This design was run with a modified .lib file in place of the original IHP SG13G2 PDK's. Gate delays, capacitances and power were changed (see the excerpt below), so these are not the results of the original IHP SG13G2. The PDK's .lef, .gds and wire RC files are unchanged.

===== src/rtl/uart_pkg.sv =====
// Shared FSM encoding, parity constants and helper functions for the UART blocks.
package uart_pkg;

    typedef enum logic [2:0] {
        ST_IDLE   = 3'd0,
        ST_START  = 3'd1,
        ST_DATA   = 3'd2,
        ST_PARITY = 3'd3,
        ST_STOP   = 3'd4
    } uart_state_e;

    localparam int unsigned PARITY_EVEN    = 0;
    localparam int unsigned PARITY_ODD     = 1;
    localparam int unsigned MAX_DATA_WIDTH = 9;

    // Clock cycles per bit, truncated.
    function automatic int unsigned baud_div(input int unsigned clk_mhz, input int unsigned bps);
        return (clk_mhz * 32'd1000000) / bps;
    endfunction

    // Zero-extended words give the same XOR, so one width serves every DATA_WIDTH.
    function automatic logic parity_bit(input logic [MAX_DATA_WIDTH-1:0] data, input logic odd);
        return (^data) ^ odd;
    endfunction

endpackage


===== src/rtl/uart_sync_fifo.sv =====
// Synchronous FIFO with registered full/empty/level and show-ahead read data.
module uart_sync_fifo #(
    parameter int unsigned WIDTH = 8,
    parameter int unsigned DEPTH = 16
) (
    input  logic                     clk,
    input  logic                     rst_n,
    input  logic                     push,
    input  logic [WIDTH-1:0]         push_data,
    input  logic                     pop,
    output logic [WIDTH-1:0]         pop_data_c,
    output logic                     full,
    output logic                     empty,
    output logic [$clog2(DEPTH):0]   level
);

    localparam int unsigned AW = $clog2(DEPTH);

    logic [WIDTH-1:0] mem [DEPTH];
    logic [AW:0]      wr_ptr;
    logic [AW:0]      rd_ptr;
    logic [AW:0]      wr_ptr_nxt;
    logic [AW:0]      rd_ptr_nxt;
    logic             do_push;
    logic             do_pop;

    // A full FIFO refuses a push even when a pop happens in the same cycle.
    assign do_push    = push && !full;
    assign do_pop     = pop && !empty;
    assign pop_data_c = mem[rd_ptr[AW-1:0]];

    always_comb begin
        wr_ptr_nxt = wr_ptr + (AW+1)'(do_push);
        rd_ptr_nxt = rd_ptr + (AW+1)'(do_pop);
    end

    always_ff @(posedge clk or negedge rst_n) begin
        if (!rst_n) begin
            wr_ptr <= '0;
            rd_ptr <= '0;
            full   <= 1'b0;
            empty  <= 1'b1;
            level  <= '0;
        end else begin
            wr_ptr <= wr_ptr_nxt;
            rd_ptr <= rd_ptr_nxt;
            full   <= (wr_ptr_nxt[AW] != rd_ptr_nxt[AW]) &&
                      (wr_ptr_nxt[AW-1:0] == rd_ptr_nxt[AW-1:0]);
            empty  <= (wr_ptr_nxt == rd_ptr_nxt);
            level  <= wr_ptr_nxt - rd_ptr_nxt;
        end
    end

    // Storage is not reset; the pointers alone define its contents.
    always_ff @(posedge clk) begin
        if (do_push) begin
            mem[wr_ptr[AW-1:0]] <= push_data;
        end
    end

endmodule


===== src/rtl/uart_tx_buffered.sv =====
// UART transmitter fed from an internal FIFO; queued frames are sent back-to-back.
module uart_tx_buffered
    import uart_pkg::*;
#(
    parameter int unsigned DATA_WIDTH  = 8,
    parameter int unsigned CLK_FREQ    = 50,
    parameter int unsigned BPS         = 115200,
    parameter int unsigned PARITY_ON   = 1,
    parameter int unsigned PARITY_TYPE = 1,
    parameter int unsigned STOP_BITS   = 1,
    parameter int unsigned FIFO_DEPTH  = 16
) (
    input  logic                          clk_sys,
    input  logic                          rst_n,
    input  logic                          tx_valid,
    output logic                          tx_ready,
    input  logic [DATA_WIDTH-1:0]         tx_data,
    output logic                          uart_tx,
    output logic                          tx_busy,
    output logic                          tx_done,
    output logic [$clog2(FIFO_DEPTH):0]   fifo_level
);

    localparam int unsigned BAUD_DIV = baud_div(CLK_FREQ, BPS);
    localparam int unsigned CNT_W    = $clog2(BAUD_DIV);
    localparam int unsigned BIT_W    = 4;

    uart_state_e           state;
    uart_state_e           state_nxt;
    logic [CNT_W-1:0]      baud_cnt;
    logic [CNT_W-1:0]      baud_cnt_nxt;
    logic [BIT_W-1:0]      bit_idx;
    logic [BIT_W-1:0]      bit_idx_nxt;
    logic [DATA_WIDTH-1:0] shift_reg;
    logic [DATA_WIDTH-1:0] shift_nxt;
    logic [DATA_WIDTH-1:0] fifo_data;
    logic                  parity_reg;
    logic                  parity_nxt;
    logic                  tx_nxt;
    logic                  done_nxt;
    logic                  bit_end;
    logic                  fifo_pop;
    logic                  fifo_full;
    logic                  fifo_empty;

    uart_sync_fifo #(
        .WIDTH (DATA_WIDTH),
        .DEPTH (FIFO_DEPTH)
    ) u_fifo (
        .clk        (clk_sys),
        .rst_n      (rst_n),
        .push       (tx_valid),
        .push_data  (tx_data),
        .pop        (fifo_pop),
        .pop_data_c (fifo_data),
        .full       (fifo_full),
        .empty      (fifo_empty),
        .level      (fifo_level)
    );

    assign tx_ready = ~fifo_full;
    assign bit_end  = (baud_cnt == CNT_W'(BAUD_DIV - 1));

    // Next-state, next line value and FIFO pop.
    always_comb begin
        state_nxt    = state;
        baud_cnt_nxt = bit_end ? '0 : baud_cnt + CNT_W'(1);
        bit_idx_nxt  = bit_idx;
        shift_nxt    = shift_reg;
        parity_nxt   = parity_reg;
        tx_nxt       = uart_tx;
        done_nxt     = 1'b0;
        fifo_pop     = 1'b0;
        case (state)
            ST_IDLE: begin
                baud_cnt_nxt = '0;
                tx_nxt       = 1'b1;
                if (!fifo_empty) begin
                    fifo_pop  = 1'b1;
                    state_nxt = ST_START;
                    tx_nxt    = 1'b0;
                end
            end
            ST_START: begin
                if (bit_end) begin
                    state_nxt   = ST_DATA;
                    bit_idx_nxt = '0;
                    tx_nxt      = shift_reg[0];
                end
            end
            ST_DATA: begin
                if (bit_end) begin
                    if (bit_idx == BIT_W'(DATA_WIDTH - 1)) begin
                        bit_idx_nxt = '0;
                        if (PARITY_ON != 0) begin
                            state_nxt = ST_PARITY;
                            tx_nxt    = parity_reg;
                        end else begin
                            state_nxt = ST_STOP;
                            tx_nxt    = 1'b1;
                        end
                    end else begin
                        bit_idx_nxt = bit_idx + BIT_W'(1);
                        shift_nxt   = shift_reg >> 1;
                        tx_nxt      = shift_reg[1];
                    end
                end
            end
            ST_PARITY: begin
                if (bit_end) begin
                    state_nxt = ST_STOP;
                    tx_nxt    = 1'b1;
                end
            end
            ST_STOP: begin
                if (bit_end) begin
                    if (bit_idx == BIT_W'(STOP_BITS - 1)) begin
                        done_nxt    = 1'b1;
                        bit_idx_nxt = '0;
                        if (!fifo_empty) begin
                            fifo_pop  = 1'b1;
                            state_nxt = ST_START;
                            tx_nxt    = 1'b0;
                        end else begin
                            state_nxt = ST_IDLE;
                            tx_nxt    = 1'b1;
                        end
                    end else begin
                        bit_idx_nxt = bit_idx + BIT_W'(1);
                    end
                end
            end
            default: begin
                state_nxt = ST_IDLE;
                tx_nxt    = 1'b1;
            end
        endcase
        if (fifo_pop) begin
            shift_nxt  = fifo_data;
            parity_nxt = parity_bit(MAX_DATA_WIDTH'(fifo_data), (PARITY_TYPE == PARITY_ODD));
        end
    end

    always_ff @(posedge clk_sys or negedge rst_n) begin
        if (!rst_n) begin
            state      <= ST_IDLE;
            baud_cnt   <= '0;
            bit_idx    <= '0;
            shift_reg  <= '0;
            parity_reg <= 1'b0;
            uart_tx    <= 1'b1;
            tx_done    <= 1'b0;
            tx_busy    <= 1'b0;
        end else begin
            state      <= state_nxt;
            baud_cnt   <= baud_cnt_nxt;
            bit_idx    <= bit_idx_nxt;
            shift_reg  <= shift_nxt;
            parity_reg <= parity_nxt;
            uart_tx    <= tx_nxt;
            tx_done    <= done_nxt;
            tx_busy    <= (state_nxt != ST_IDLE);
        end
    end

endmodule


===== config.mk =====
export PLATFORM = ihp-sg13g2
export DESIGN_NAME = uart_tx_buffered
export DESIGN_NICKNAME = d
export VERILOG_FILES = /design/src/rtl/uart_pkg.sv /design/src/rtl/uart_sync_fifo.sv /design/src/rtl/uart_tx_buffered.sv
export SDC_FILE = /design/constraint.sdc
export NUM_CORES = 1
export LEC_CHECK = 0
export BUFFER_PORTS_ARGS = -buffer_cell sg13g2_buf_2
export CORE_MARGIN = 24
export CORE_UTILIZATION = 60
export CTS_CLUSTER_SIZE = 5
export DETAILED_ROUTE_END_ITERATION = 7
export GPL_TIMING_DRIVEN = 0
export HOLD_SLACK_MARGIN = 0.08
export LIB_FILES = /design/modified/sg13g2_stdcell_typ_1p20V_25C.lib
export PLACE_DENSITY = 0.81
export SYNTH_ARGS = -nofsm -noshare
export SYNTH_HDL_FRONTEND = slang
export SYNTH_SLANG_ARGS = --single-unit

===== constraint.sdc =====
create_clock -name clk_sys -period 4.24 [get_ports clk_sys]
set_clock_uncertainty 0.15 [all_clocks]
set_input_delay 0.636 -clock clk_sys [delete_from_list [all_inputs] [get_ports clk_sys]]
set_output_delay 0.636 -clock clk_sys [all_outputs]
set_load 0.01 [all_outputs]

===== ihp-sg13g2_excerpts/config.mk =====
# Excerpt of ihp-sg13g2/config.mk
# A value set with ?= is a default, which the design's own settings replace.
export DONT_USE_CELLS += \
sg13g2_lgcp_1 \
sg13g2_sighold \
sg13g2_slgcp_1 \
sg13g2_dfrbp_2
export CORE_MARGIN ?= 17.5
export PLACE_DENSITY ?= 0.65
export MIN_ROUTING_LAYER    ?= Metal2
export MAX_ROUTING_LAYER    ?= Metal5

===== ihp-sg13g2_excerpts/tech.lef =====
# Excerpt of ihp-sg13g2/lef/sg13g2_tech.lef
LAYER Metal2
  TYPE ROUTING ;
  DIRECTION VERTICAL ;
  PITCH 0.48 ;
  WIDTH 0.20 ;
END Metal2
LAYER Metal3
  TYPE ROUTING ;
  DIRECTION HORIZONTAL ;
  PITCH 0.42 ;
  WIDTH 0.20 ;
END Metal3
LAYER Metal4
  TYPE ROUTING ;
  DIRECTION VERTICAL ;
  PITCH 0.48 ;
  WIDTH 0.20 ;
END Metal4
LAYER Metal5
  TYPE ROUTING ;
  DIRECTION HORIZONTAL ;
  PITCH 0.42 ;
  WIDTH 0.20 ;
END Metal5
# Excerpt of ihp-sg13g2/lef/sg13g2_stdcell.lef
SITE CoreSite
  CLASS CORE ;
  SIZE 0.48 BY 3.78 ;
END CoreSite

===== ihp-sg13g2_excerpts/setRC.tcl =====
# Excerpt of ihp-sg13g2/setRC.tcl
# Resistance in kohm and capacitance in pF, per um of wire. Final timing uses extracted values instead.
set_layer_rc -layer Metal2 -resistance 2.53519E-03 -capacitance 1.69121E-04
set_layer_rc -layer Metal3 -resistance 1.54329E-03 -capacitance 1.82832E-04
set_layer_rc -layer Metal4 -resistance 6.31424E-04 -capacitance 1.66454E-04
set_layer_rc -layer Metal5 -resistance 6.84051E-04 -capacitance 8.57431E-05
set_wire_rc -signal -resistance 2.07259E-03 -capacitance 1.73072E-04
set_wire_rc -clock -resistance 2.48603E-03 -capacitance 1.44812E-04

===== ihp-sg13g2_excerpts/modified/cells.lib =====
/* modified .lib: these are not the original PDK's values */
/* Excerpt of the modified library that the flow read. Cells: for some kinds of gate, the type with
   the most instances after synthesis of run 1. Some cells of the worst setup path after synthesis
   of run 1 are included. Delay tables are given for some arcs of that path, cut to the rows and
   columns near its slews and loads. Where several tables fit an arc's edges, the slowest sets its
   delay; tables that set no delay on this path are left out. The other tables are samples, cut to
   their first index points. Other cells, attributes and tables are omitted. */
/* /design/modified/sg13g2_stdcell_typ_1p20V_25C.lib (modified) */
library (sg13g2_stdcell_typ_1p20V_25C) {
  delay_model : table_lookup;
  capacitive_load_unit (1,pf);
  leakage_power_unit : "1pW";
  time_unit : "1ns";
  voltage_unit : "1V";
  nom_voltage : 1.2;
  power_lut_template (POWER_7x7ds1) {
    variable_1 : input_transition_time;
    variable_2 : total_output_net_capacitance;
  }
  lu_table_template (TIMING_DELAY_7x7ds1) {
    variable_1 : input_net_transition;
    variable_2 : total_output_net_capacitance;
  }
  power_lut_template (passive_POWER_7x1ds1) {
    variable_1 : input_transition_time;
  }
  cell (sg13g2_a221oi_1) {
    area : 14.5152;
    pin (Y) {
      direction : "output";
      function : "!((A1*A2)+(B1*B2)+C1)";
      max_capacitance : 0.3;
      timing () {
        related_pin : "A2";
        timing_sense : negative_unate;
        timing_type : combinational;
        when : "(A1 * B1 * !B2 * !C1)";
        cell_rise (TIMING_DELAY_7x7ds1) {
          index_1 ("0.0186, 0.0966");
          index_2 ("0.001, 0.0234");
          values ( \
            "0.138787, 0.372386", \
            "0.174199, 0.40927" \
          );
        }
      }
    }
    pin (A1) {
      direction : "input";
      capacitance : 0.00305555;
      rise_capacitance : 0.00302949;
      fall_capacitance : 0.00308161;
    }
    pin (A2) {
      direction : "input";
      capacitance : 0.00309254;
      rise_capacitance : 0.00314228;
      fall_capacitance : 0.00304282;
    }
    pin (B1) {
      direction : "input";
      capacitance : 0.00301227;
      rise_capacitance : 0.0030037;
      fall_capacitance : 0.00302084;
    }
    pin (B2) {
      direction : "input";
      capacitance : 0.00311121;
      rise_capacitance : 0.00317781;
      fall_capacitance : 0.00304462;
    }
    pin (C1) {
      direction : "input";
      capacitance : 0.00294158;
      rise_capacitance : 0.00302137;
      fall_capacitance : 0.00286178;
    }
  }
  cell (sg13g2_a22oi_1) {
    area : 10.8486;
    cell_leakage_power : 159.695;
    pin (Y) {
      direction : "output";
      function : "!((A1*A2)+(B1*B2))";
      max_capacitance : 0.3;
    }
    pin (A1) {
      direction : "input";
      capacitance : 0.00319672;
      rise_capacitance : 0.00317299;
      fall_capacitance : 0.00322045;
    }
    pin (A2) {
      direction : "input";
      capacitance : 0.00318856;
      rise_capacitance : 0.00324147;
      fall_capacitance : 0.00313566;
    }
    pin (B1) {
      direction : "input";
      capacitance : 0.00312901;
      rise_capacitance : 0.0032703;
      fall_capacitance : 0.00298772;
    }
    pin (B2) {
      direction : "input";
      capacitance : 0.00310585;
      rise_capacitance : 0.00317115;
      fall_capacitance : 0.00304056;
    }
  }
  cell (sg13g2_and2_1) {
    area : 9.072;
    cell_leakage_power : 144.491;
    pin (X) {
      direction : "output";
      function : "(A*B)";
      max_capacitance : 0.3;
      timing () {
        related_pin : "B";
        timing_sense : positive_unate;
        timing_type : combinational;
        cell_rise (TIMING_DELAY_7x7ds1) {
          index_1 ("0.174, 0.3294");
          index_2 ("0.001, 0.0234, 0.039");
          values ( \
            "0.148661, 0.234365, 0.287246", \
            "0.185449, 0.274208, 0.326994" \
          );
        }
      }
    }
    pin (A) {
      direction : "input";
      capacitance : 0.00325448;
      rise_capacitance : 0.00325679;
      fall_capacitance : 0.00325215;
    }
    pin (B) {
      direction : "input";
      capacitance : 0.00324623;
      rise_capacitance : 0.00331456;
      fall_capacitance : 0.00317791;
    }
  }
  cell (sg13g2_buf_1) {
    area : 7.2576;
    cell_leakage_power : 131.277;
    pin (X) {
      direction : "output";
      function : "A";
      max_capacitance : 0.3;
      internal_power () {
        related_pin : "A";
        rise_power (POWER_7x7ds1) {
          index_1 ("0.0186, 0.0966");
          index_2 ("0.001, 0.0234, 0.039");
          values ( \
            "0.0054287, 0.0058182, 0.0058082", \
            "0.0051709, 0.00549015, 0.00556311" \
          );
        }
      }
    }
    pin (A) {
      direction : "input";
      capacitance : 0.00282924;
      rise_capacitance : 0.00286591;
      fall_capacitance : 0.00279256;
    }
  }
  cell (sg13g2_buf_8) {
    area : 23.5872;
    pin (X) {
      direction : "output";
      function : "A";
      max_capacitance : 2.4;
      timing () {
        related_pin : "A";
        timing_sense : positive_unate;
        timing_type : combinational;
        cell_rise (TIMING_DELAY_7x7ds1) {
          index_1 ("0.0966, 0.174, 0.3294");
          index_2 ("0.001, 0.1872");
          values ( \
            "0.106793, 0.191172", \
            "0.134835, 0.221452", \
            "0.175382, 0.267087" \
          );
        }
      }
    }
    pin (A) {
      direction : "input";
      capacitance : 0.0107072;
      rise_capacitance : 0.0108861;
      fall_capacitance : 0.0105284;
    }
  }
  cell (sg13g2_dfrbpq_1) {
    area : 48.9888;
    cell_leakage_power : 367.572;
    pin (Q) {
      direction : "output";
      function : "IQ";
      max_capacitance : 0.3;
      timing () {
        related_pin : "CLK";
        timing_sense : non_unate;
        timing_type : rising_edge;
        cell_rise (TIMING_DELAY_7x7ds1) {
          index_1 ("0.0186, 0.0966");
          index_2 ("0.001, 0.0234");
          values ( \
            "0.134428, 0.190538", \
            "0.166739, 0.223344" \
          );
        }
      }
    }
    pin (CLK) {
      direction : "input";
      capacitance : 0.00324053;
      rise_capacitance : 0.00347414;
      fall_capacitance : 0.00296797;
      internal_power () {
        rise_power (passive_POWER_7x1ds1) {
          index_1 ("0.0186, 0.0966");
          values ( \
            "0.0109363, 0.0105539" \
          );
        }
      }
    }
    pin (D) {
      direction : "input";
      capacitance : 0.00166096;
      rise_capacitance : 0.00164915;
      fall_capacitance : 0.00167277;
    }
    pin (RESET_B) {
      direction : "input";
      capacitance : 0.00595139;
      rise_capacitance : 0.00596301;
      fall_capacitance : 0.0059417;
    }
    ff (IQ,IQN) {
      clear : "RESET_B'";
      clocked_on : "CLK";
      next_state : "D";
    }
  }
  cell (sg13g2_inv_1) {
    area : 5.4432;
    cell_leakage_power : 54.8128;
    pin (Y) {
      direction : "output";
      function : "!(A)";
      max_capacitance : 0.3;
      timing () {
        related_pin : "A";
        timing_sense : negative_unate;
        timing_type : combinational;
        cell_rise (TIMING_DELAY_7x7ds1) {
          index_1 ("0.0186, 0.0966, 0.174");
          index_2 ("0.001, 0.0234, 0.039");
          values ( \
            "0.0199478, 0.08235, 0.124293", \
            "0.0386384, 0.123558, 0.167172", \
            "0.0479755, 0.156199, 0.2049" \
          );
        }
      }
    }
    pin (A) {
      direction : "input";
      capacitance : 0.00338359;
      rise_capacitance : 0.00344466;
      fall_capacitance : 0.00332254;
    }
  }
  cell (sg13g2_mux2_1) {
    area : 18.144;
    cell_leakage_power : 335.021;
    pin (X) {
      direction : "output";
      function : "(!S*A0)+(S*A1)";
      max_capacitance : 0.3;
      timing () {
        related_pin : "A0";
        timing_sense : positive_unate;
        timing_type : combinational;
        cell_rise (TIMING_DELAY_7x7ds1) {
          index_1 ("0.0966, 0.174");
          index_2 ("0.001, 0.0234, 0.039");
          values ( \
            "0.130753, 0.211765, 0.262558", \
            "0.158346, 0.240378, 0.291334" \
          );
        }
      }
      internal_power () {
        related_pin : "S";
        rise_power (POWER_7x7ds1) {
          index_1 ("0.0186, 0.0966, 0.174");
          index_2 ("0.001, 0.0234, 0.039");
          values ( \
            "0.00798756, 0.00832249, 0.00834669", \
            "0.00790718, 0.00822512, 0.00827651", \
            "0.00787972, 0.00813536, 0.00818957" \
          );
        }
      }
    }
    pin (A0) {
      direction : "input";
      capacitance : 0.0025303;
      rise_capacitance : 0.00256894;
      fall_capacitance : 0.00249165;
    }
    pin (A1) {
      direction : "input";
      capacitance : 0.002625;
      rise_capacitance : 0.00266348;
      fall_capacitance : 0.00258651;
    }
    pin (S) {
      direction : "input";
      capacitance : 0.00459578;
      rise_capacitance : 0.0046379;
      fall_capacitance : 0.00455367;
    }
  }
  cell (sg13g2_nand2_1) {
    area : 7.2576;
    cell_leakage_power : 86.1203;
    pin (Y) {
      direction : "output";
      function : "!(A*B)";
      max_capacitance : 0.3;
    }
    pin (A) {
      direction : "input";
      capacitance : 0.00305909;
      rise_capacitance : 0.0031033;
      fall_capacitance : 0.00301487;
    }
    pin (B) {
      direction : "input";
      capacitance : 0.00315681;
      rise_capacitance : 0.00328179;
      fall_capacitance : 0.00303181;
    }
  }
  cell (sg13g2_nand3b_1) {
    area : 12.7008;
    pin (Y) {
      direction : "output";
      function : "!(!A_N*B*C)";
      max_capacitance : 0.3;
      timing () {
        related_pin : "C";
        timing_sense : negative_unate;
        timing_type : combinational;
        cell_fall (TIMING_DELAY_7x7ds1) {
          index_1 ("0.0186, 0.0966");
          index_2 ("0.001, 0.0234, 0.039");
          values ( \
            "0.05903, 0.192385, 0.283735", \
            "0.0835173, 0.222412, 0.314253" \
          );
        }
      }
    }
    pin (A_N) {
      direction : "input";
      capacitance : 0.00235591;
      rise_capacitance : 0.00238767;
      fall_capacitance : 0.00232415;
    }
    pin (B) {
      direction : "input";
      capacitance : 0.00315148;
      rise_capacitance : 0.00326352;
      fall_capacitance : 0.00303942;
    }
    pin (C) {
      direction : "input";
      capacitance : 0.00316923;
      rise_capacitance : 0.00329782;
      fall_capacitance : 0.00304064;
    }
  }
  cell (sg13g2_nor2_1) {
    area : 7.2576;
    cell_leakage_power : 63.0219;
    pin (Y) {
      direction : "output";
      function : "!(A+B)";
      max_capacitance : 0.3;
    }
    pin (A) {
      direction : "input";
      capacitance : 0.00322312;
      rise_capacitance : 0.00319291;
      fall_capacitance : 0.00325333;
    }
    pin (B) {
      direction : "input";
      capacitance : 0.0030942;
      rise_capacitance : 0.00317234;
      fall_capacitance : 0.00301606;
    }
  }
  cell (sg13g2_nor3_2) {
    area : 16.3296;
    pin (Y) {
      direction : "output";
      function : "!(A+B+C)";
      max_capacitance : 0.6;
      timing () {
        related_pin : "A";
        timing_sense : negative_unate;
        timing_type : combinational;
        cell_fall (TIMING_DELAY_7x7ds1) {
          index_1 ("0.0186, 0.0966");
          index_2 ("0.001, 0.0468");
          values ( \
            "0.0231198, 0.0713458", \
            "0.0498199, 0.112879" \
          );
        }
      }
    }
    pin (A) {
      direction : "input";
      capacitance : 0.00610527;
      rise_capacitance : 0.00603554;
      fall_capacitance : 0.006175;
    }
    pin (B) {
      direction : "input";
      capacitance : 0.00609691;
      rise_capacitance : 0.00609516;
      fall_capacitance : 0.00609865;
    }
    pin (C) {
      direction : "input";
      capacitance : 0.00590616;
      rise_capacitance : 0.00608774;
      fall_capacitance : 0.00572457;
    }
  }
  cell (sg13g2_o21ai_1) {
    area : 9.072;
    cell_leakage_power : 135.505;
    pin (Y) {
      direction : "output";
      function : "!((A1+A2)*B1)";
      max_capacitance : 0.3;
      timing () {
        related_pin : "A2";
        timing_sense : negative_unate;
        timing_type : combinational;
        cell_fall (TIMING_DELAY_7x7ds1) {
          index_1 ("0.0186, 0.0966, 0.174");
          index_2 ("0.001, 0.0234");
          values ( \
            "0.0412885, 0.140357", \
            "0.0656939, 0.177178", \
            "0.0790349, 0.207535" \
          );
        }
      }
    }
    pin (A1) {
      direction : "input";
      capacitance : 0.00380985;
      rise_capacitance : 0.00391452;
      fall_capacitance : 0.00370518;
    }
    pin (A2) {
      direction : "input";
      capacitance : 0.00377488;
      rise_capacitance : 0.00398612;
      fall_capacitance : 0.00356364;
    }
    pin (B1) {
      direction : "input";
      capacitance : 0.00362688;
      rise_capacitance : 0.00372857;
      fall_capacitance : 0.00352519;
    }
  }
  cell (sg13g2_or2_2) {
    area : 10.8864;
    cell_leakage_power : 181.569;
    pin (X) {
      direction : "output";
      function : "(A+B)";
      max_capacitance : 0.6;
      timing () {
        related_pin : "A";
        timing_sense : positive_unate;
        timing_type : combinational;
        cell_rise (TIMING_DELAY_7x7ds1) {
          index_1 ("0.0186, 0.0966");
          index_2 ("0.001, 0.0468");
          values ( \
            "0.0739009, 0.153388", \
            "0.120015, 0.200355" \
          );
        }
      }
    }
    pin (A) {
      direction : "input";
      capacitance : 0.00235785;
      rise_capacitance : 0.0023466;
      fall_capacitance : 0.00236911;
    }
    pin (B) {
      direction : "input";
      capacitance : 0.00219228;
      rise_capacitance : 0.00224259;
      fall_capacitance : 0.00214197;
    }
  }
  cell (sg13g2_tiehi) {
    area : 7.2576;
    cell_leakage_power : 70.8406;
    pin (L_HI) {
      direction : "output";
      function : "1";
    }
  }
  cell (sg13g2_xnor2_1) {
    area : 14.5152;
    cell_leakage_power : 288.255;
    pin (Y) {
      direction : "output";
      function : "!(A^B)";
      max_capacitance : 0.3;
      timing () {
        related_pin : "B";
        timing_sense : non_unate;
        timing_type : combinational;
        cell_rise (TIMING_DELAY_7x7ds1) {
          index_1 ("0.0186, 0.0966");
          index_2 ("0.001, 0.0234, 0.039");
          values ( \
            "0.0641104, 0.245086, 0.367517", \
            "0.102597, 0.294063, 0.416889" \
          );
        }
      }
    }
    pin (A) {
      direction : "input";
      capacitance : 0.00612775;
      rise_capacitance : 0.00616393;
      fall_capacitance : 0.00609157;
    }
    pin (B) {
      direction : "input";
      capacitance : 0.00554626;
      rise_capacitance : 0.00556947;
      fall_capacitance : 0.00552304;
    }
  }
}

# results with the modified .lib
== Word-level counts from Yosys, hierarchy flattened ==
Memory sizes are Yosys's and may differ from the RTL's.
Index checks and enable logic that the tools add are counted.

* Add/sub/neg operators: 5
* $mul: 0
* Divide/modulo/power cells: 0
* Magnitude comparators: 0
* Equal/unequal tests: 15
* Shift-type cells: 0
* Mux-type cells: 38
* Bitwise gates (word level): 2
* Reduce and logical (&&, ||, !) cells: 15

{| class="wikitable"
|+ Operator list
! kind !! number
|-
| 8-bit 2-to-1 mux || 4
|-
| 3-bit 2-to-1 mux || 7
|-
| 4-bit 2-to-1 mux || 5
|-
| 9-bit 2-to-1 mux || 2
|-
| 1-bit 2-to-1 mux || 16
|-
| 3-bit case mux with 5 select lines || 1
|-
| 4-bit case mux with 3 select lines || 1
|-
| 5-bit by 1-bit adder with 5-bit output || 2
|-
| 2-bit != test, second input constant || 5
|-
| 9-bit by 1-bit adder with 9-bit output, second input constant || 1
|-
| 9-bit == test, second input constant || 1
|-
| 9-bit parity || 1
|-
| 3-bit by 2-bit == test with 1-bit output, second input constant || 2
|-
| 3-bit nonzero test || 2
|-
| 5-bit == test || 1
|-
| 1-bit case mux with 5 select lines || 1
|-
| 5-bit AND reduction || 1
|-
| 5-bit subtractor || 1
|-
| 4-bit by 1-bit adder with 4-bit output, second input constant || 1
|-
| 4-bit by 3-bit == test with 1-bit output, second input constant || 1
|-
| 4-bit == test || 1
|-
| 4-bit zero test || 1
|-
| 4-bit AND reduction || 1
|-
| 2-bit nonzero test || 2
|-
| 10 further kinds || 14
|}

* Flip-flop bits (word level): 45
* Bits in latches: 0
* Bits in writable memories: 128
* ROM bits: 0
* Bits of input ports: 11
* Output and inout port bits: 9
* Word-level logic and storage cells: 89
* Memories: 1

{| class="wikitable"
|+ Memories
! name !! words !! bits a word !! read ports !! clocked after memory_dff !! wr ports !! RTL line !! text
|-
| u_fifo.mem || 16 || 8 || 1 || 0 || 1 || uart_sync_fifo.sv:19 || <nowiki>logic [WIDTH-1:0] mem [DEPTH];</nowiki>
|}

== Depth between registers and ports, before layout ==
Gate-level depths: netlist of run 1.

* Word-level depth: 8
* Gate-level depth with buffers: 11

== Modules after synthesis ==
A second synthesis of run 1 with hierarchy kept.

* Cells, all modules: 640
* Area total of the unflattened synthesis: 15355.2 sq um

{| class="wikitable"
|+ By module, submodules not included
! module !! instances !! cells each !! area each (sq um) !! sequential area each (sq um)
|-
| uart_sync_fifo || 1 || 471 || 12444.9 || 7103.4
|-
| uart_tx_buffered || 1 || 169 || 2910.3 || 1371.7
|}

== Worst setup path after synthesis of run 1 ==
Ideal clock, no wire load.

* Kind: input -> register
* Start point: in tx_valid
* End point: reg u_fifo.level[4]
* Setup time: 0.102 ns
* Arrival time: 1.872 ns
* Required time: 3.988 ns
* Slack: 2.116 ns
* Stages: 9
* Path buffers: 1
* Cell sequence: nand3b_1 -> nor3_2 -> buf_8 -> xnor2_1 -> and2_1 -> o21ai_1 -> a221oi_1 -> mux2_1 -> nor3_2

* Word-level cells in the longest chain between the ends: 3

{| class="wikitable"
|+ Ends and longest elaborated chain
! what !! RTL line !! text
|-
| start, declared || uart_tx_buffered.sv:15 || <nowiki>input logic tx_valid,</nowiki>
|-
| 1-bit logical AND || uart_sync_fifo.sv:28 || <nowiki>assign do_push = push && !full;</nowiki>
|-
| 5-bit by 1-bit adder with 5-bit output || uart_sync_fifo.sv:33 || <nowiki>wr_ptr_nxt = wr_ptr + (AW+1)'(do_push);</nowiki>
|-
| 5-bit subtractor || uart_sync_fifo.sv:50 || <nowiki>level <= wr_ptr_nxt - rd_ptr_nxt;</nowiki>
|-
| end signal, assigned || uart_sync_fifo.sv:50 ||
|-
| end, declared || uart_sync_fifo.sv:14 || <nowiki>output logic [$clog2(DEPTH):0] level</nowiki>
|}

No other way between the ends.
A chain may end at the register's enable or synchronous reset.

== Worst setup path in the final report of run 1 ==
* Start point: reg u_fifo.rd_ptr[2]
* End point: reg parity_reg

* Word-level cells in the longest chain between the ends: 3

{| class="wikitable"
|+ Ends and longest elaborated chain
! what !! RTL line !! text
|-
| start, declared || uart_sync_fifo.sv:21 || <nowiki>logic [AW:0] rd_ptr;</nowiki>
|-
| start signal, assigned || uart_sync_fifo.sv:46 || <nowiki>rd_ptr <= rd_ptr_nxt;</nowiki>
|-
| memory 16 x 8 bit || - ||
|-
| 9-bit parity || uart_pkg.sv:23 || <nowiki>return (^data) ^ odd;</nowiki>
|-
| 1-bit NOT (no source line) || - ||
|-
| end signal, assigned || uart_tx_buffered.sv:159 || <nowiki>parity_reg <= parity_nxt;</nowiki>
|-
| end, declared || uart_tx_buffered.sv:37 || <nowiki>logic parity_reg;</nowiki>
|}

No other way between the ends.

== The excerpt's cells in the synthesized netlist of run 1 ==
{| class="wikitable"
|+ Instances and area
! cell !! number !! area of all instances (sq um)
|-
| dfrbpq_1 || 173 || 8475.1
|-
| mux2_1 || 137 || 2485.7
|-
| buf_1 || 42 || 304.8
|-
| nor2_1 || 38 || 275.8
|-
| nand2_1 || 27 || 196.0
|-
| o21ai_1 || 26 || 235.9
|-
| xnor2_1 || 19 || 275.8
|-
| and2_1 || 19 || 172.4
|-
| a22oi_1 || 18 || 195.3
|-
| inv_1 || 18 || 98.0
|-
| buf_8 || 6 || 141.5
|-
| nand3b_1 || 4 || 50.8
|-
| a221oi_1 || 3 || 43.5
|-
| nor3_2 || 2 || 32.7
|-
| or2_2 || 2 || 21.8
|-
| tiehi || 1 || 7.3
|-
| other types (22) || 110 || 2088.4
|-
| all cells || 645 || 15100.6
|}

== Worst setup path after synthesis of run 1, arc by arc ==
Ideal clock, no wire load.

* Kind: input -> register
* Input arrival: 0.6360 ns

{| class="wikitable"
|+ Arcs
! cell !! timing arc !! edges !! input transition (ns) !! fanout !! output load (pF) !! cell delay (ns)
|-
| nand3b_1 || C -> Y || rise -> fall || 0.0000 || 4 || 0.0161 || 0.1423
|-
| nor3_2 || B -> Y || fall -> rise || 0.1552 || 1 || 0.0109 || 0.1296
|-
| buf_8 || A -> X || rise -> rise || 0.1026 || 9 || 0.0427 || 0.1279
|-
| xnor2_1 || B -> Y || rise -> rise || 0.0433 || 5 || 0.0157 || 0.1970
|-
| and2_1 || B -> X || rise -> rise || 0.2164 || 1 || 0.0040 || 0.1702
|-
| o21ai_1 || A2 -> Y || rise -> fall || 0.0426 || 3 || 0.0092 || 0.0866
|-
| a221oi_1 || A2 -> Y || fall -> rise || 0.0941 || 1 || 0.0026 || 0.1895
|-
| mux2_1 || A0 -> X || rise -> rise || 0.1207 || 1 || 0.0060 || 0.1576
|-
| nor3_2 || A -> Y || rise -> fall || 0.0508 || 1 || 0.0017 || 0.0349
|}

* Arrival time: 1.8718 ns
* Required time: 3.9882 ns
* Slack: 2.1164 ns

# results with the modified .lib
==> results of run 1 <==
==> cell usage after synthesis, types with 10 or more instances <==
cell | n | area [µm²]
buf_1 | 42 | 305
nand2_1 | 27 | 196
inv_1 | 18 | 98.0
xnor2_1 | 19 | 276
nor2_1 | 38 | 276
a21oi_1 | 10 | 90.7
mux2_1 | 137 | 2490
o21ai_1 | 26 | 236
a22oi_1 | 18 | 195
mux4_1 | 32 | 1220
and2_1 | 19 | 172
dfrbpq_1 | 173 | 8480
==> final cells by class <==
class	instances	area, µm²
tie cells	128	929
flip-flops and latches	173	8480
clock inverters	13	70.8
repair buffers	40	310
fillers	961	6640
inverters	19	105
plain buffers	52	504
clock buffers	49	1500
multi-input cells	400	6010
==> path summary, 6_finish.rpt <==
check | endpoint | startpoint | slack (ns)
worst max register to register | parity_reg | u_fifo.rd_ptr[2] | 1.16
worst min-delay path | parity_reg | parity_reg | 0.13
max in group asynchronous | shift_reg[4] | rst_n | 2.85
min in group asynchronous | uart_tx | rst_n | 0.37
worst min register to register | parity_reg | parity_reg | 0.13
worst max-delay path | parity_reg | u_fifo.rd_ptr[2] | 1.16
==> worst max-delay path, cell delays in order, from the launching register on <==
cell      delay (ns)
dfrbpq_1        0.15
buf_4           0.11
buf_1           0.35
buf_4           0.27
buf_1           0.45
mux4_1          0.41
a22oi_1         0.20
and2_1          0.24
xnor2_1         0.16
xnor2_1         0.19
xnor2_1         0.17
o21ai_1         0.10
==> per-stage QoR <==
| step | cell area [µm²] | cells |
|---|---|---|
| finish | 17900 | 874 |
| global route | 17900 | 874 |
| CTS | 17900 | 874 |
| detailed placement | 16300 | 812 |
| global placement | 16100 | 783 |
| floorplan | 16000 | 772 |
==> where the power goes <==
| part | total (mW) | internal (mW) | switching [mW] |
|---|---|---|---|
| Clock | 1.70 | 1.08 | 0.622 |
| Combinational | 0.964 | 0.554 | 0.410 |
| Sequential | 3.27 | 3.05 | 0.218 |
| Total | 5.93 | 4.68 | 1.25 |
==> cells by family after synthesis <==
kind of cell / after synthesis / synth area share (%)
AOI/OAI and AO/OA: 62 / 4.19
DFF: 173 / 56.1
xor gates and xnor gates: 28 / 2.69
buffers and inverters: 71 / 4.04
other: 1 / 0.0481
muxes: 169 / 24.5
and+or+nand+nor: 141 / 8.37
==> placed cells by master, fill, tap and decap left out, types with 10 or more instances in the layout <==
master	synthesis	final
buf_1	42	71
nand2_1	27	27
xnor2_1	19	19
buf_2	0	11
buf_8	6	39
mux4_1	32	32
inv_1	18	31
o21ai_1	26	26
mux2_1	137	137
nor2_1	38	38
a21oi_1	10	10
and2_1	19	19
buf_16	0	16
tiehi	1	128
a22oi_1	18	18
dfrbpq_1	173	173
==> metal layers <==
| layer | wire (µm) | vias up | GRT usage, % | share of wire, % |
|---|---|---|---|---|
| Metal1 | - | 2781 | - | - |
| Metal2 | 15100 | 2615 | 23.3 | 54 |
| Metal3 | 11400 | 180 | 13.3 | 41 |
| Metal4 | 1220 | 10 | 0.406 | 4.4 |
| Metal5 | 86 | - | 0 | 0.31 |
==> run summary, run 1 <==
Nature of the critical path endpoint = register
CTS Buf Count = 49
Core footprint = 24500 µm²
Fmax = 0.325 GHz
Chip height = 207 µm
Status = complete, but fails checks
Detailed placement HPWL = 19400 µm
Pins over their fanout limit = 1
Final hold violation count = 0
Main flop type after synthesis = dfrbpq_1
Peak supply drop = 3330 µV
Hold Path Depth = 2
Critical Path RT = 4.45 ns
Area Overhead vs Synth = 18.6%
PD cells = 331 nW/µm²
P_leak = 640 nW
Crit path max fanout = 8
Buffers on Ports = 11
Setup tns final = 0 ns
Die area = 42700 µm²
Failing checks = fanout limit
Ant diodes = 0
Hold Slack = 0.127 ns
RSZ-0062 raised after global routing = false
Mapped Area = 15100 µm²
WL/cell = 31.9 µm
Syn avg cell area = 23.4 µm²
Util after Layout = 72.9%
WL final = 27900 µm
Via count = 5586
Pin count of the biggest net entering global routing = 17
# Taps = 0
Post-CTS Setup Bufs = 0
Clk buf depth = 3
ANT nets after route = 0
H-tree levels = 5
Initial Util = 61.5%
Number of core rows = 41
Period utilization = 72.6%
Io pins = 20
Number of global-route vias before repair = 5813
Critical Path AT = 3.29 ns
Clk sinks = 173
First-pass GRT wire length = 42800 µm
Post-synthesis sequential area ratio = 56.1%
Die width = 207 µm
Final GP Congestion = 0.498
R2R cell count = 11
CTS resizes = 0
Iteration count of the initial detailed-routing pass = 4
Initial antenna violation count = 0
Dpl ws = 1.24 ns
DRC = 0
CTS tree = done
Via count normalized by instance count = 6.39
Slew @ Worst Pin = 0.538 ns
Max-Cap Viols = 0
Clk root buf = buf_8
Fin worst setup slack = 1.16 ns
GRT Total Usage = 8.99%
Setup violators final = 0
Crit Path Class = register to register
Worst Hold Class = register to register
Critical Path Source Type = register
Max Slew Vio Count = 0
Slew HR = 78.5%
Minimum clock period after layout = 3.08 ns
GR Overflow Total = 0
Number of distinct library cells after synthesis = 38
Synthesized flop and latch total = 173
Clock Latency Late Sink = 0.48 ns
Initial DRC count = 328
Post-Synthesis Cells = 645
Total power = 5.93 mW
Fraction of layout cells with a size suffix above 1 = 9.38%
Post-CTS Hold Buffers = 0
Number of synthesis warnings = 1
Clock transition at path regs = 0.03 ns
NumNets Final = 874
Max FFs per register = 128
Note: power is estimated with default switching activity, not from simulation.
==> run 2, diff against run 1 <==
--- a/config.mk
+++ b/config.mk
@@ -5,6 +5,7 @@
 export SDC_FILE = /design/constraint.sdc
 export NUM_CORES = 1
 export LEC_CHECK = 0
+export ABC_AREA = 1
 export BUFFER_PORTS_ARGS = -buffer_cell sg13g2_buf_2
 export CORE_MARGIN = 24
 export CORE_UTILIZATION = 60
@@ -13,7 +14,7 @@
 export GPL_TIMING_DRIVEN = 0
 export HOLD_SLACK_MARGIN = 0.08
 export LIB_FILES = /design/modified/sg13g2_stdcell_typ_1p20V_25C.lib
-export PLACE_DENSITY = 0.81
+export PLACE_DENSITY = 0.8
 export SYNTH_ARGS = -nofsm -noshare
 export SYNTH_HDL_FRONTEND = slang
 export SYNTH_SLANG_ARGS = --single-unit
==> constraint.sdc (replaced) <==
create_clock -name clk_sys -period 3 [get_ports clk_sys]
set_clock_uncertainty 0.15 [all_clocks]
set_input_delay 0.45 -clock clk_sys [delete_from_list [all_inputs] [get_ports clk_sys]]
set_output_delay 0.45 -clock clk_sys [all_outputs]
set_load 0.01 [all_outputs]
# results with the modified .lib
==> run 2 against run 1 <==
  * The flow still finishes with violations (fanout limit)
  * Worst setup slack worse by 0.89 ns
  * Wire length rose by 32%
  * Sequential share of layout area down 2.8 points
  * Die area is 3.3% higher
  * Via count grew 45%
  * Synthesized cell count rose by 64%
  * Clock power is 41% higher
  * Power increased by 44%
  * Largest power group unchanged
  * Sequential cell count is the same
  * Highest routed layer unchanged
  * Maximum frequency rose by 13%
  * Cell count is 53% higher
  * Critical path depth rose by 9
==> run summary, run 2 <==
Status = complete, but fails checks
Failing checks = fanout limit
H-tree levels = 5 (unchanged)
Number of core rows = 42 (+2.4%)
Minimum clock period after layout = 2.73 ns (-0.346 ns)
Switching fraction of total power = 25.4% (+4.3 points)
Metal3 Usage GRT = 18.4% (+5.1 points)
Setup violators final = 0 (unchanged)
Post-CTS Setup Bufs = 0 (unchanged)
Fraction of layout cells with a size suffix above 1 = 9.57% (+0.18 points)
CTS tree = done
Number of global-route vias before repair = 7932 (+36%)
Final hold violation count = 0 (unchanged)
Critical Path RT = 3.23 ns (-1.22 ns)
WL/cell = 27.5 µm (-14%)
Worst r2r src = u_fifo.rd_ptr[0]
Most frequent cells in the layout = dfrbpq_1, o21ai_1, nor2_1, nand2_1, tiehi
Global route hottest layer = Metal2
First-pass GRT wire length = 55700 µm (+30%)
Via count normalized by instance count = 6.04 (-5.6%)
Crit Path Class = register to register
Final GP Congestion = 0.490 (-1.6%)
Post-synthesis simple-gate area fraction = 23.4% (+15 points)
Slew HR = 77.4% (-1.1 points)
Top cell type's share of synthesized area = 53.8% (-2.3 points)
Filler cells = 1166 (+21%)
Peak supply drop = 29600 µV (+790%)
Max Slew Vio Count = 0 (unchanged)
Clk root buf = buf_8
Detailed placement HPWL = 27900 µm (+44%)
GRT Total Usage = 11.2% (+2.2 points)
Period utilization = 91.1% (+18 points)
Switching pwr = 2.16 mW (+73%)
Hold Slack = 0.112 ns (-0.0143 ns)
Routing usage on Metal2 = 26.4% (+3.1 points)
Crit-path most repeated cell = nor2_1
Nature of the critical path endpoint = register
Clk sinks = 173 (unchanged)
Io pins = 20 (unchanged)
Crit path largest cell delay = 0.32 ns (-0.13 ns)
Hold endpoint = baud_cnt[0]
Slew @ Worst Pin = 0.566 ns (+0.0275 ns)
Pins over their fanout limit = 1 (unchanged)
Hold Path Depth = 1 (-1)
Critical Path Source Type = register
Yosys top cell by area = dfrbpq_1
DRC = 0 (unchanged)
Cell count along the critical path = 20 (+9)
Ant diodes = 0 (unchanged)
Max FFs per register = 128 (unchanged)
XOR/XNOR share of the synthesized area = 0.461% (-2.2 points)
PD cells = 448 nW/µm² (+35%)
Int Pwr = 6.36 mW (+36%)
Clock Latency Late Sink = 0.47 ns (about the same)
Worst path cell trace = buf_4, buf_1, inv_2, buf_4, buf_1, buf_4, buf_1, o21ai_1, o21ai_1, nor2_1, nor2_1, nand2_1, nand2b_1, nor2_1, nor2_1, nor2_1, nor2_1, nor2_1, nor3_1, nor2_1
Post-Synthesis Cells = 1059 (+64%)
Post-synthesis mux area share = 0% (-25 points)
Mapped Area = 15800 µm² (+4.3%)
Compound-Gate Fraction of Synth Area = 14.9% (+11 points)
Worst reg-to-reg setup slack = 0.27 ns (-0.89 ns)
RR Endpoint = parity_reg
Count leader, synth = dfrbpq_1
Largest family of logic cells by synthesized area = simple AND/OR/NAND/NOR gates
Fmax = 0.366 GHz (+13%)
Post-synthesis sequential area ratio = 53.8% (-2.3 points)
Seq pwr share = 53.9% (-1.2 points)
Critical-path top delay cell = buf_1
NumNets Final = 1338 (+53%)
Pin count of the biggest net entering global routing = 17 (unchanged)
CP bufs+invs = 7 (+3)
Worst Hold Class = register to register
Clk buf depth = 3 (unchanged)
Clock power share = 28.2% (-0.5 points)
Number of distinct library cells after synthesis = 31 (-18%)
Setup tns final = 0 ns (unchanged)
Syn avg cell area = 14.9 µm² (-36%)
P_leak = 590 nW (-7.7%)
Die area = 44100 µm² (+3.3%)
Synthesized flop and latch total = 173 (unchanged)
Initial DRC count = 556 (+70%)
Iteration count of the initial detailed-routing pass = 5 (+1)
Top delay family on crit path = buffers and inverters
Critical Path AT = 2.96 ns (-0.33 ns)
Clock transition at path regs = 0.03 ns (about the same)
Main flop type after synthesis = dfrbpq_1
Buffers on Ports = 19 (+8)
Area Overhead vs Synth = 20.7%
Crit path max fanout = 8 (unchanged)
Commonest non-fill, non-tap cell in the layout = dfrbpq_1
Die width = 210 µm (+1.7%)
Dominant cells by area after synthesis = dfrbpq_1, o21ai_1, nand2_1
WL final = 36800 µm (+32%)
Max-Cap Viols = 0 (unchanged)
Core footprint = 25700 µm² (+4.6%)
# Taps = 0 (unchanged)
Logic pwr share = 17.9% (+1.7 points)
R2R cell count = 20 (+9)
GR Overflow Total = 0 (unchanged)
Initial Util = 61.4% (-0.15 points)
Hold_sp = baud_cnt[0]
Initial antenna violation count = 0 (unchanged)
CTS Buf Count = 49 (unchanged)
Commonest cells post-synth = dfrbpq_1, o21ai_1, nand2_1, nor2_1, inv_1
Via count = 8075 (+45%)
ANT nets after route = 0 (unchanged)
RSZ-0062 raised after global routing = false
Chip height = 210 µm (+1.7%)
GR Util Metal4 = 0.630% (+0.22 points)
Number of synthesis warnings = 1 (unchanged)
run 2: final cells by class:
cell class / instances / area, µm² / area share [%]
Sequential cell: 173 / 8480 / 44.6
Multi-Input combinational cell: 713 / 6110 / 32.2
Buffer: 64 / 564 / 2.97
Clock buffer: 49 / 1500 / 7.91
Timing Repair Buffer: 90 / 760 / 4.00
Tie cell: 128 / 929 / 4.89
Inverter: 108 / 597 / 3.14
Clock inverter: 13 / 70.8 / 0.372
run 2: timing repair:
| action | CTS | global route |
|---|---|---|
| hold buffers | 8 | 0 |
| hold endpoints to repair | 18 | 0 |
| setup endpoints to repair | 0 | 0 |
| gates resized for setup | 0 | 0 |
run 2: power by group through the flow:
stage / clock [mW] / sequential, mW / combinational, mW
2_1_floorplan: 0 / 4.51 / 1.10
3_3_place_gp: 0 / 4.58 / 1.39
3_5_place_dp: 0 / 4.61 / 1.47
4_1_cts: 2.40 / 4.59 / 1.49
5_1_grt: 2.51 / 4.65 / 1.71
6_report: 2.40 / 4.59 / 1.53
run 2: per-stage QoR:
step | utilization [%] | cell area [µm²] | setup WS (ns) | instances | total power [mW]
after floorplan | - | 16700 | 1.27 | 1186 | 5.61
final | 74.0 | 19000 | 0.267 | 1338 | 8.52
after global placement | 65.6 | 16900 | 0.990 | 1205 | 5.97
after CTS | 74.0 | 19000 | 0.329 | 1338 | 8.48
after global routing | 74.0 | 19000 | 0.0555 | 1338 | 8.87
after detailed placement | 67.4 | 17300 | 0.343 | 1268 | 6.08
run 2: layer usage:
metal / part of all wire (%) / routed length, µm / up-vias
Metal1: - / - / 3992
Metal2: 45 / 16500 / 3660
Metal3: 46 / 16900 / 408
Metal4: 8.8 / 3230 / 15
Metal5: 0.20 / 74 / -
run 2: worst max path at each step:
stage / endpoint / start
2_1_floorplan: u_fifo.level[4] / tx_valid
4_1_cts: parity_reg / u_fifo.rd_ptr[0]
5_1_grt: parity_reg / u_fifo.rd_ptr[0]
3_3_place_gp: u_fifo.mem[14][2] / tx_valid
3_5_place_dp: parity_reg / u_fifo.rd_ptr[0]
6_report: parity_reg / u_fifo.rd_ptr[0]
run 2: cells by family (layout without fill, tap and decap cells):
group	after synthesis	count (layout)
flops	173	173
compound gates	256	256
simple gates	452	452
other cells	1	128
buf+inv	172	324
xor+xnor	5	5
==> run 3, diff against run 2 <==
--- a/config.mk
+++ b/config.mk
@@ -11,7 +11,6 @@
 export CORE_UTILIZATION = 60
 export CTS_CLUSTER_SIZE = 5
 export DETAILED_ROUTE_END_ITERATION = 7
-export GPL_TIMING_DRIVEN = 0
 export HOLD_SLACK_MARGIN = 0.08
 export LIB_FILES = /design/modified/sg13g2_stdcell_typ_1p20V_25C.lib
 export PLACE_DENSITY = 0.8
# results with the modified .lib
==> run 3 against run 2 <==
  * The run still ends with fanout limit unresolved
  * Die area unchanged
  * Sequential cell count did not move
  * Critical endpoint is now u_fifo.mem[15][2]
  * Worst setup slack improved by 0.55 ns
  * Largest power group unchanged
==> run summary, run 3 (synthesis gave the netlist of run 2 again) <==
Minimum clock period after layout = 2.18 ns (-0.548 ns)
GR Overflow Total = 0 (unchanged)
Setup violators final = 0 (unchanged)
P_leak = 613 nW (+3.9%)
GRT Total Usage = 9.48% (-1.7 points)
Via count = 7643 (-5.3%)
Initial antenna violation count = 0 (unchanged)
Max-Cap Viols = 0 (unchanged)
Buffers on Ports = 19 (unchanged)
Failing checks = fanout limit
Metal4 wire len = 1780 µm (-45%)
Iteration count of the initial detailed-routing pass = 5 (unchanged)
Initial Util = 61.4% (unchanged)
Slew HR = 77.4% (about the same)
Slew @ Worst Pin = 0.567 ns (+0.00160 ns)
WL/cell = 23.9 µm (-13%)
CTS Buf Count = 49 (unchanged)
Detailed placement HPWL = 23000 µm (-17%)
RSZ-0062 raised after global routing = false
Die width = 210 µm (unchanged)
PD cells = 456 nW/µm² (+1.7%)
Peak supply drop = 10900 µV (-63%)
Critical Path AT = 2.39 ns (-0.57 ns)
WL final = 31100 µm (-16%)
Clk root buf = buf_8
Area Overhead vs Synth = 18.4%
Via count normalized by instance count = 5.87 (-2.7%)
Clk sinks = 173 (unchanged)
Critical Path Source Type = input port
Filler cells = 1161 (-0.43%)
First-pass GRT wire length = 49100 µm (-12%)
Ant diodes = 0 (unchanged)
Hold_sp = baud_cnt[0]
NumNets Final = 1301 (-2.8%)
Fraction of layout cells with a size suffix above 1 = 8.07% (-1.5 points)
Clock Latency Late Sink = 0.48 ns (about the same)
Hold Path Depth = 1 (unchanged)
Final GP Congestion = 0.510 (+4.1%)
DRC = 0 (unchanged)
Most frequent cells in the layout = dfrbpq_1, o21ai_1, nor2_1, nand2_1, tiehi
R2R cell count = 17 (-15%)
Chip height = 210 µm (unchanged)
Worst Hold Class = register to register
Number of core rows = 42 (unchanged)
Core footprint = 25700 µm² (unchanged)
Metal3 routed WL = 13200 µm (-22%)
Pin count of the biggest net entering global routing = 17 (unchanged)
Clock transition at path regs = 0.03 ns (about the same)
Post-CTS Hold Buffers = 10 (+2)
Final hold violation count = 0 (unchanged)
# Taps = 0 (unchanged)
Worst r2r src = u_fifo.rd_ptr[2]
Critical Path RT = 3.20 ns (-0.03 ns)
H-tree levels = 5 (unchanged)
Max FFs per register = 128 (unchanged)
Metal2 WL = 16000 µm (-3.3%)
Critical path launch point = tx_valid
Io pins = 20 (unchanged)
Clk buf depth = 3 (unchanged)
Pins over their fanout limit = 1 (unchanged)
Fmax = 0.458 GHz (+25%)
Number of global-route vias before repair = 7505 (-5.4%)
Total power = 8.51 mW (-0.13%)
Crit Path Class = input port to register
Die area = 44100 µm² (unchanged)
Initial DRC count = 521 (-6.3%)
Finished Layout Cells = 1301 (-2.8%)
CTS tree = done
Commonest non-fill, non-tap cell in the layout = dfrbpq_1
Period utilization = 72.8% (-18 points)
Nature of the critical path endpoint = register
Status = complete, but fails checks
ANT nets after route = 0 (unchanged)
Setup tns final = 0 ns (unchanged)
CTS resizes = 0 (unchanged)
Post-CTS Setup Bufs = 0 (unchanged)
Max Slew Vio Count = 0 (unchanged)
Crit path max fanout = 8 (unchanged)
Post-Place Cells = 1229 (-3.1%)
run 3: report_power, final:
| part | switching [mW] | internal [mW] |
|---|---|---|
| registers | 0.318 | 4.28 |
| logic | 0.973 | 0.545 |
| clock network | 0.869 | 1.52 |
| total | 2.16 | 6.35 |
run 3: per-stage QoR:
stage | cell area, µm² | util, % | setup WS (ns) | hold WS (ns)
floorplan | 16700 | - | 1.27 | 0.0742
global placement | 16900 | 65.9 | 0.821 | 0.0974
detailed placement | 16900 | 65.9 | 0.791 | 0.0982
CTS | 18700 | 72.7 | 0.868 | 0.107
global route | 18700 | 72.7 | 0.637 | 0.118
finish | 18700 | 72.7 | 0.815 | 0.110
run 3: worst paths after layout:
check	to	slack (ns)
min reg2reg	baud_cnt[0]	0.11
min	baud_cnt[0]	0.11
max reg2reg	parity_reg	0.84
max	u_fifo.mem[15][2]	0.82
max in group asynchronous	u_fifo.level[2]	1.55
min in group asynchronous	bit_idx[1]	0.49
run 3: per-layer routing:
metal / GRT usage, % / up-vias / part of all wire, %
Metal5: 0.125 / - / 0.42
Metal4: 0.276 / 6 / 5.7
Metal3: 14.7 / 249 / 42
Metal2: 23.8 / 3486 / 51
Metal1: - / 3902 / -
run 3: critical path, cell delays in order:
cell and delay [ns]:
dlygate4sd3_1 0.39, buf_2 0.08, inv_1 0.04, nor2_1 0.10
nand2_2 0.14, nor2_1 0.10, inv_1 0.11, nor2_1 0.32
buf_1 0.25, buf_1 0.24, nand2_1 0.10, o21ai_1 0.06
run 3: area by class of cell:
class	instances	area (µm²)	area share, %
sequential	173	8480	45.4
multi-input combinational	713	6110	32.8
clock buffer	49	1500	8.06
timing repair buffer	117	974	5.22
tie	128	929	4.98
inverter	108	597	3.20
clock inverter	13	70.8	0.379
